File: src/rtl/coverfloat_pkg.sv
// Shared types and layout constants for the coverfloat vector driver.
// Word indices describe the order in which a vector arrives on the 32-bit input stream.
package coverfloat_pkg;

    localparam int unsigned COVERFLOAT_VEC_WORDS = 21;
    localparam int unsigned IDX_W                = 5;

    localparam int unsigned IDX_OP   = 0;
    localparam int unsigned IDX_RM   = 1;
    localparam int unsigned IDX_EN   = 2;
    localparam int unsigned IDX_A0   = 3;
    localparam int unsigned IDX_B0   = 7;
    localparam int unsigned IDX_C0   = 11;
    localparam int unsigned IDX_RES0 = 15;
    localparam int unsigned IDX_FMT  = 19;
    localparam int unsigned IDX_EXC  = 20;

    // Bit positions of the 3-bit format codes inside the fmt word.
    localparam int unsigned FMT_A_LSB   = 0;
    localparam int unsigned FMT_B_LSB   = 3;
    localparam int unsigned FMT_C_LSB   = 6;
    localparam int unsigned FMT_RES_LSB = 9;

    typedef enum logic [2:0] {
        FMT_HALF   = 3'b000,
        FMT_FLOAT  = 3'b001,
        FMT_DOUBLE = 3'b010,
        FMT_QUAD   = 3'b011,
        FMT_INT    = 3'b100,
        FMT_LONG   = 3'b101
    } fmt_e;

    typedef enum logic [0:0] {
        StCollect = 1'b0,
        StEmit    = 1'b1
    } drv_state_e;

    typedef struct packed {
        logic [31:0]  op;
        logic [31:0]  rm;
        logic [31:0]  enable;
        logic [127:0] a;
        logic [127:0] b;
        logic [127:0] c;
        logic [127:0] result;
        logic [2:0]   a_fmt;
        logic [2:0]   b_fmt;
        logic [2:0]   c_fmt;
        logic [2:0]   res_fmt;
        logic [31:0]  exc;
    } vec_t;

    function automatic logic fmt_code_invalid(input logic [2:0] code);
        return code > FMT_LONG;
    endfunction

endpackage

File: src/rtl/coverfloat_vector_driver.sv
// Assembles 21-word stimulus vectors and presents each one with a single-cycle valid pulse.
// Optional: define COVERFLOAT_FMT_CHECK_EN to drop vectors carrying reserved fmt codes.
module coverfloat_vector_driver
    import coverfloat_pkg::*;
#(
    parameter int unsigned WORDS_PER_VEC = COVERFLOAT_VEC_WORDS
) (
    input  logic         clk,
    input  logic         rst_n,
    input  logic         in_valid,
    input  logic [31:0]  in_data,
    output logic         in_ready,
    input  logic         abort,
    output logic         valid,
    output logic [31:0]  op,
    output logic [31:0]  rm,
    output logic [31:0]  enableBits,
    output logic [127:0] a,
    output logic [127:0] b,
    output logic [127:0] c,
    output logic [127:0] result,
    output logic [2:0]   aFmt,
    output logic [2:0]   bFmt,
    output logic [2:0]   cFmt,
    output logic [2:0]   resultFmt,
    output logic [31:0]  exceptionBits,
    output logic [31:0]  vec_count,
    output logic         fmt_err
);

    localparam logic [IDX_W-1:0] LastIdx = IDX_W'(WORDS_PER_VEC - 1);

    drv_state_e       state_q, state_d;
    logic [IDX_W-1:0] idx_q, idx_d;
    logic [31:0]      stage_q [COVERFLOAT_VEC_WORDS];
    logic [31:0]      stage_d [COVERFLOAT_VEC_WORDS];
    vec_t             out_q, out_d, staged_vec;
    logic             valid_q, valid_d;
    logic [31:0]      vec_count_q, vec_count_d;
    logic             accept, last_word, load, fmt_bad;

    assign accept    = in_valid && in_ready;
    assign last_word = (idx_q == LastIdx);
    // Final word handshake: outputs load on this edge so they are stable during the EMIT cycle.
    assign load      = accept && last_word;

    // ---------------- FSM ----------------
    always_ff @(posedge clk) begin
        if (!rst_n) begin
            state_q <= StCollect;
        end else begin
            state_q <= state_d;
        end
    end

    always_comb begin
        state_d = state_q;
        unique case (state_q)
            StCollect: if (load) state_d = StEmit;
            StEmit:    state_d = StCollect;
            default:   state_d = StCollect;
        endcase
    end

    always_comb begin
        in_ready = 1'b0;
        if (state_q == StCollect && !abort) begin
            in_ready = 1'b1;
        end
    end

    // ---------------- Staging ----------------
    always_comb begin
        stage_d = stage_q;
        idx_d   = idx_q;
        if (state_q == StCollect && abort) begin
            idx_d = '0;
            for (int unsigned i = 0; i < COVERFLOAT_VEC_WORDS; i++) begin
                stage_d[i] = '0;
            end
        end else if (accept) begin
            stage_d[idx_q] = in_data;
            idx_d          = last_word ? '0 : idx_q + IDX_W'(1);
        end
    end

    // Exception word is taken straight from the bus: it is the word being accepted on load.
    always_comb begin
        staged_vec.op      = stage_q[IDX_OP];
        staged_vec.rm      = stage_q[IDX_RM];
        staged_vec.enable  = stage_q[IDX_EN];
        staged_vec.a       = {stage_q[IDX_A0+3], stage_q[IDX_A0+2],
                              stage_q[IDX_A0+1], stage_q[IDX_A0]};
        staged_vec.b       = {stage_q[IDX_B0+3], stage_q[IDX_B0+2],
                              stage_q[IDX_B0+1], stage_q[IDX_B0]};
        staged_vec.c       = {stage_q[IDX_C0+3], stage_q[IDX_C0+2],
                              stage_q[IDX_C0+1], stage_q[IDX_C0]};
        staged_vec.result  = {stage_q[IDX_RES0+3], stage_q[IDX_RES0+2],
                              stage_q[IDX_RES0+1], stage_q[IDX_RES0]};
        staged_vec.a_fmt   = stage_q[IDX_FMT][FMT_A_LSB +: 3];
        staged_vec.b_fmt   = stage_q[IDX_FMT][FMT_B_LSB +: 3];
        staged_vec.c_fmt   = stage_q[IDX_FMT][FMT_C_LSB +: 3];
        staged_vec.res_fmt = stage_q[IDX_FMT][FMT_RES_LSB +: 3];
        staged_vec.exc     = in_data;
    end

    logic [51:0] unused_stage;
    assign unused_stage = {stage_q[IDX_EXC], stage_q[IDX_FMT][31:12]};

`ifdef COVERFLOAT_FMT_CHECK_EN
    logic fmt_err_q;

    assign fmt_bad = fmt_code_invalid(staged_vec.a_fmt) | fmt_code_invalid(staged_vec.b_fmt) |
                     fmt_code_invalid(staged_vec.c_fmt) | fmt_code_invalid(staged_vec.res_fmt);

    always_ff @(posedge clk) begin
        if (!rst_n) begin
            fmt_err_q <= 1'b0;
        end else begin
            fmt_err_q <= load && fmt_bad;
        end
    end

    assign fmt_err = fmt_err_q;
`else
    assign fmt_bad = 1'b0;
    assign fmt_err = 1'b0;
`endif

    // ---------------- Output fields ----------------
    always_comb begin
        out_d       = out_q;
        valid_d     = 1'b0;
        vec_count_d = vec_count_q;
        if (load && !fmt_bad) begin
            out_d       = staged_vec;
            valid_d     = 1'b1;
            vec_count_d = vec_count_q + 32'd1;
        end
    end

    always_ff @(posedge clk) begin
        if (!rst_n) begin
            idx_q       <= '0;
            out_q       <= '0;
            valid_q     <= 1'b0;
            vec_count_q <= '0;
            for (int unsigned i = 0; i < COVERFLOAT_VEC_WORDS; i++) begin
                stage_q[i] <= '0;
            end
        end else begin
            idx_q       <= idx_d;
            out_q       <= out_d;
            valid_q     <= valid_d;
            vec_count_q <= vec_count_d;
            stage_q     <= stage_d;
        end
    end

    assign valid         = valid_q;
    assign op            = out_q.op;
    assign rm            = out_q.rm;
    assign enableBits    = out_q.enable;
    assign a             = out_q.a;
    assign b             = out_q.b;
    assign c             = out_q.c;
    assign result        = out_q.result;
    assign aFmt          = out_q.a_fmt;
    assign bFmt          = out_q.b_fmt;
    assign cFmt          = out_q.c_fmt;
    assign resultFmt     = out_q.res_fmt;
    assign exceptionBits = out_q.exc;
    assign vec_count     = vec_count_q;

endmodule

File: config.mk
export PLATFORM = asap7
export DESIGN_NAME = coverfloat_vector_driver
export DESIGN_NICKNAME = d
export VERILOG_FILES = /design/src/rtl/coverfloat_pkg.sv /design/src/rtl/coverfloat_vector_driver.sv
export SDC_FILE = /design/constraint.sdc
export NUM_CORES = 2
export LEC_CHECK = 0
export BUFFER_PORTS_ARGS = -buffer_cell BUFx2_ASAP7_75t_R
export CORE_ASPECT_RATIO = 0.75
export CORE_UTILIZATION = 45
export CORNER = BC
export CTS_CLUSTER_SIZE = 40
export DETAILED_ROUTE_END_ITERATION = 10
export HOLD_SLACK_MARGIN = 3.0
export PLACE_DENSITY_LB_ADDON = 0.2
export SYNTH_ARGS = -nofsm -noshare
export SYNTH_HDL_FRONTEND = slang
export SYNTH_SLANG_ARGS = --single-unit
File: constraint.sdc
# times in ps, capacitances in fF
create_clock -name clk -period 370 [get_ports clk]
set_input_delay 18.5 -clock clk [delete_from_list [all_inputs] [get_ports clk]]
set_output_delay 18.5 -clock clk [all_outputs]
set_load 0.5 [all_outputs]
* Word level (Yosys, flattened, before mapping) *
Cells that the tools add are included.

word-level totals
  output and inout bits = 687
  register bits after elaboration = 1363
  logic and storage cells = 59
  input bits = 36

cells by class
  add/subtract/negate cells = 2
  equality and inequality tests = 1
  $lt $le $gt $ge = 2
  multiplexer cells = 7
  reductions and logical operators = 7
  bitwise logic cells = 3

operators by type and width
  cell                   count
  $bwmux 672             1
  $demux 32 s5           1
  $add 32x1->32 const B  1
  $mux 32                1
  $ge 6x6->1 const B     1
  $lt 6x1->1 const B     1
  $not 5->6              1
  $add 5x1->5 const B    1
  $eq 5x5->1 const B     1
  $logic_and 1x1->1      5
  $mux 5                 1
  $mux 1                 2
  $not 1->1              2
  $pmux 1 s2             1
  $reduce_or 2->1        1
  $logic_not 1->1        1

* Logic depth before layout (Yosys ltp) *
  depth in word-level cells = 7
  mapped depth = 9
  gate-level depth less buffers = 5

* Least setup slack after synthesis *
Ideal clock, no wire load.

  path kind = register to register
  start point = register state_q
  end point = register stage_q[163] (netlist bit)
  path slack = 145.0 ps
  stages on the path, launching flop included = 9
  data required time = 354.8 ps
  buffers on the path = 3
  setup time = 15.2 ps
  data arrival time = 209.8 ps
  period minus slack after synthesis = 225.0 ps
  path through = DFFHQNx1 > INVx1 > OR5x1 > BUFx2 > OR4x1 > BUFx3 > BUFx2 > NAND2x1 > OA211x2

on the way
  cells in the longest elaborated chain, start to end = 4
  elaborated cells on any way between the ends = 6
  classes of those cells = 1 x mux; 1 x bitwise; 4 x reduce/logical

RTL lines
  what                      RTL line                         text
  start: declaration        coverfloat_vector_driver.sv:33   drv_state_e state_q, state_d;
  start signal: assignment  coverfloat_vector_driver.sv:50   state_q <= StCollect;
  start signal: assignment  coverfloat_vector_driver.sv:52   state_q <= state_d;
  $not 1->1 (*)             -
  $logic_and 1x1->1         coverfloat_vector_driver.sv:67   if (state_q == StCollect && !abort) begin
  $mux 1                    coverfloat_vector_driver.sv:67
  $logic_and 1x1->1         coverfloat_vector_driver.sv:42   assign accept = in_valid && in_ready;
  end signal: assignment    coverfloat_vector_driver.sv:156  stage_q <= stage_d;
  end: declaration          coverfloat_vector_driver.sv:35   logic [31:0] stage_q [COVERFLOAT_VEC_WORDS];

Every way passes the cells marked *; elsewhere a longest branch is shown, timed or not.
A chain may end at the register's enable or synchronous reset.

* Worst setup path in the final report *
  start point = register idx_q[3]
  end point = register out_q, in the netlist result[44]

on the way
  cells in the longest elaborated chain, start to end = 2

RTL lines
  what                      RTL line                         text
  start: declaration        coverfloat_vector_driver.sv:34   logic [IDX_W-1:0] idx_q, idx_d;
  start signal: assignment  coverfloat_vector_driver.sv:152  idx_q <= idx_d;
  $eq 5x5->1                coverfloat_vector_driver.sv:43   assign last_word = (idx_q == LastIdx);
  $logic_and 1x1->1         coverfloat_vector_driver.sv:45   assign load = accept && last_word;
  end signal: assignment    coverfloat_vector_driver.sv:153  out_q <= out_d;
  end: declaration          coverfloat_vector_driver.sv:37   vec_t out_q, out_d, staged_vec;

Every way passes these cells.

==> flow_summary_export.csv <==
group,metric,value,unit
finish,synthToLayoutAreaGrowth,10.8,%
global_route,grt_pass1_vias,41300,
routing,wire_per_inst,3.23,µm
clock_tree,clk_latency,79,ps
synthesis,synth.avg_cell_area,0.139,µm²
timing,max_freq,2920,MHz
clock_tree,htreeDepth,3,
critical_path,crit_slowest_cell,"DFFHQNx1",
finish,nFillCells,7690,
routing,m4_length,1.78,mm
timing,setup_tns,0,ps
synthesis,syn-instance-count,5263,
routing,m2_length,7.40,mm
clock_tree,clk_path_buf_depth,3,
synthesis,yosysSeqAreaShare,52.4,%
clock_tree,postCtsResizedCells,0,
timing,rsz0062_at_grt,"no",
routing,drtAntennaViolNets,0,
floorplanning,core_region_area,0.00160,mm²
global_route,gr-usage-all-layers,12.5,%
critical_path,critPathMaxFanout,82,
pwr,vdd_drop_max,6200,µV
routing,drc,0,
finish,diodes,0,
critical_path,end_kind,"register",
routing,drtIter0Drc,1481,
floorplanning,die_area,0.00179,mm²
critical_path,reg2reg_setup_slack,28,ps
placed_design,port_buffers,721,
routing,via_count,50400,
clock_tree,clk_pin_slew_worst_paths,17,ps
clock_tree,cts_sinks,1311,
timing,fin_crit_sh,92.5,%
timing,tightest_slew,312,ps
finish,design_area,809,µm²
floorplanning,ios,723,
floorplanning,start_util,45.5,%
run,drv_cap,0,
critical_path,path_delay_family,"simple AND/OR/NAND/NOR gates",
clock_tree,ctsRootBufferMaster,"BUFx16f",
clock_tree,numCtsBuffers,66,
routing,routed.top_layer,"M6",
floorplanning,die_w,48.5,µm
routing,vias_per_cell,8.31,
finish,final_nets,5737,
critical_path,critPathLaunchType,"register",
floorplanning,fp-row-count,128,
global_route,grt_max_degree,155,
placed_design,place_area,769,µm²
run_status,outcome,"complete, no violations",
critical_path,path_cells,"INVx3 > OR5x2 > NOR2x2 > BUFx6f > BUFx24 > OA211x2",
synthesis,yosysUniqueCellTypes,24,
finish,final_cell_mix,"DFFHQNx1 (1311), OA211x2 (1272), NAND2x1 (1159)",
timing,finalSetupViolCount,0,
global_route,grt_first_pass_wirelength,27.3,mm
critical_path,critPathBufInv,3,
critical_path,worst_ep_arrival_time,405,ps
critical_path,crit_type,"reg -> reg",
placed_design,place_hpwl,12.0,mm
min_path,min_path_type,"in -> reg",
routing,dr.pass1.iters,6,
floorplanning,die_y,36.9,µm
synthesis,synth_fp_nets,5299,
global_route,grt_remaining_overflow,0,
pwr,power_density,12800,mW/mm²
clock_tree,cts_tree,"built",
timing,slew_violations,0,
routing,routed_wl,19.6,mm
timing,slew-limit-headroom,2.45,%
timing,skew,10.3,ps
synthesis,ys_warn_count,1,
critical_path,required,433,ps
placed_design,gp_congestion,0.568,
synthesis,synth_seq_cells,1311,
finish,final_common_cell,"DFFHQNx1",
timing,hold_violations,0,
synthesis,syn_area,730,µm²
critical_path,max_stage_delay,60,ps
timing,fin_crit,342,ps
pwr,leakagePower,0.578,µW
routing,wl_m3,9.69,mm
finish,drive_gt1_share,40.4,%
-- synthesized netlist by cell type --
library cell,n,area share [%]
OR4x1,16,0.22
AND5x1,3,0.048
BUFx4f,7,0.11
XNOR2x2,12,0.26
NAND2x1,1172,14
AO21x1,42,0.50
TIELOx1,1,0.0060
BUFx2,395,3.9
OR5x1,10,0.16
OR3x1,104,1.2
BUFx6f,1,0.020
BUFx3,98,1.2
INVx1,734,4.4
INVx3,1,0.010
AND3x1,30,0.36
OA21x2,5,0.070
XNOR2x1,1,0.024
AND2x2,13,0.16
OAI21x1,21,0.34
OA211x2,1272,20
NOR2x2,1,0.020
OR2x2,12,0.14
DFFHQNx1,1311,52
NOR3x1,1,0.022
-- sequential cells by signal, indices dropped and copies added (netlist names), 128 cells and up --
| name | count |
|---|---|
| a | 128 |
| b | 128 |
| stage_q | 620 |
| result | 128 |
| c | 128 |
-- timing repair --
| action | in CTS | in global routing |
|---|---|---|
| hold buffers | 31 | 1 |
| setup buffers | 0 | 0 |
| hold endpoints to repair | 210 | 2 |
-- where the power goes --
group	internal (µW)	switching, µW	total [µW]
sequential	5340	3.33	5340
combinational	39.8	188	228
clock	2860	1930	4790
total	8240	2130	10400
-- stage by stage --
stage | hold WS (ps) | std cells | utilization (%) | setup slack (ps) | total power, µW
final | 11.7 | 6070 | 50.4 | 27.9 | 10400
after global routing | 4.72 | 6070 | 50.4 | 43.7 | 10500
after CTS | 3.01 | 6068 | 50.4 | 63.8 | 10400
after detailed placement | 48.8 | 5921 | 47.9 | 61.5 | 5750
after global placement | 49.6 | 5921 | 47.9 | 64.9 | 5750
after floorplan | 42.2 | 5263 | - | 145 | 5680
-- cell type report --
cell class	instances	area, µm²	area share, %
multi-input cells	2715	278	34.4
well taps	321	9.36	1.16
repair buffers	871	69.8	8.62
clock buffers	105	35.5	4.40
flip-flops and latches	1311	382	47.3
inverters	735	32.2	3.98
tie cells	1	0.0437	0.00541
clock inverters	11	1.76	0.218
-- worst paths after layout --
| kind | startpoint | to | cells past startpoint |
|---|---|---|---|
| worst min-delay path | in_data[4] | stage_q[36]$_SDFFE_PP0P_ | 2 |
| worst max-delay path | idx_q[3]$_SDFFE_PP0P_ | result[44]$_SDFFE_PN0P_ | 6 |
| worst min register to register | stage_q[320]$_SDFFE_PP0P_ | b[96]$_SDFFE_PN0P_ | 2 |
| worst max register to register | idx_q[3]$_SDFFE_PP0P_ | result[44]$_SDFFE_PN0P_ | 6 |
-- per-layer routing --
layer,up-vias,GRT usage [%]
M1,18300,-
M3,3149,26.0
M6,0,0.106
M4,720,3.45
M5,12,2.45
M7,-,0
M2,28200,29.0
-- cells by family after synthesis --
group | Yosys count | synth area share [%]
buffers and inverters | 1236 | 9.66
XOR/XNOR | 13 | 0.288
AND/OR/NAND/NOR | 1362 | 16.4
other | 1 | 0.00599
flip-flops | 1311 | 52.4
AO/OA/AOI/OAI | 1340 | 21.2
Note: power is estimated with default switching activity, not from simulation.
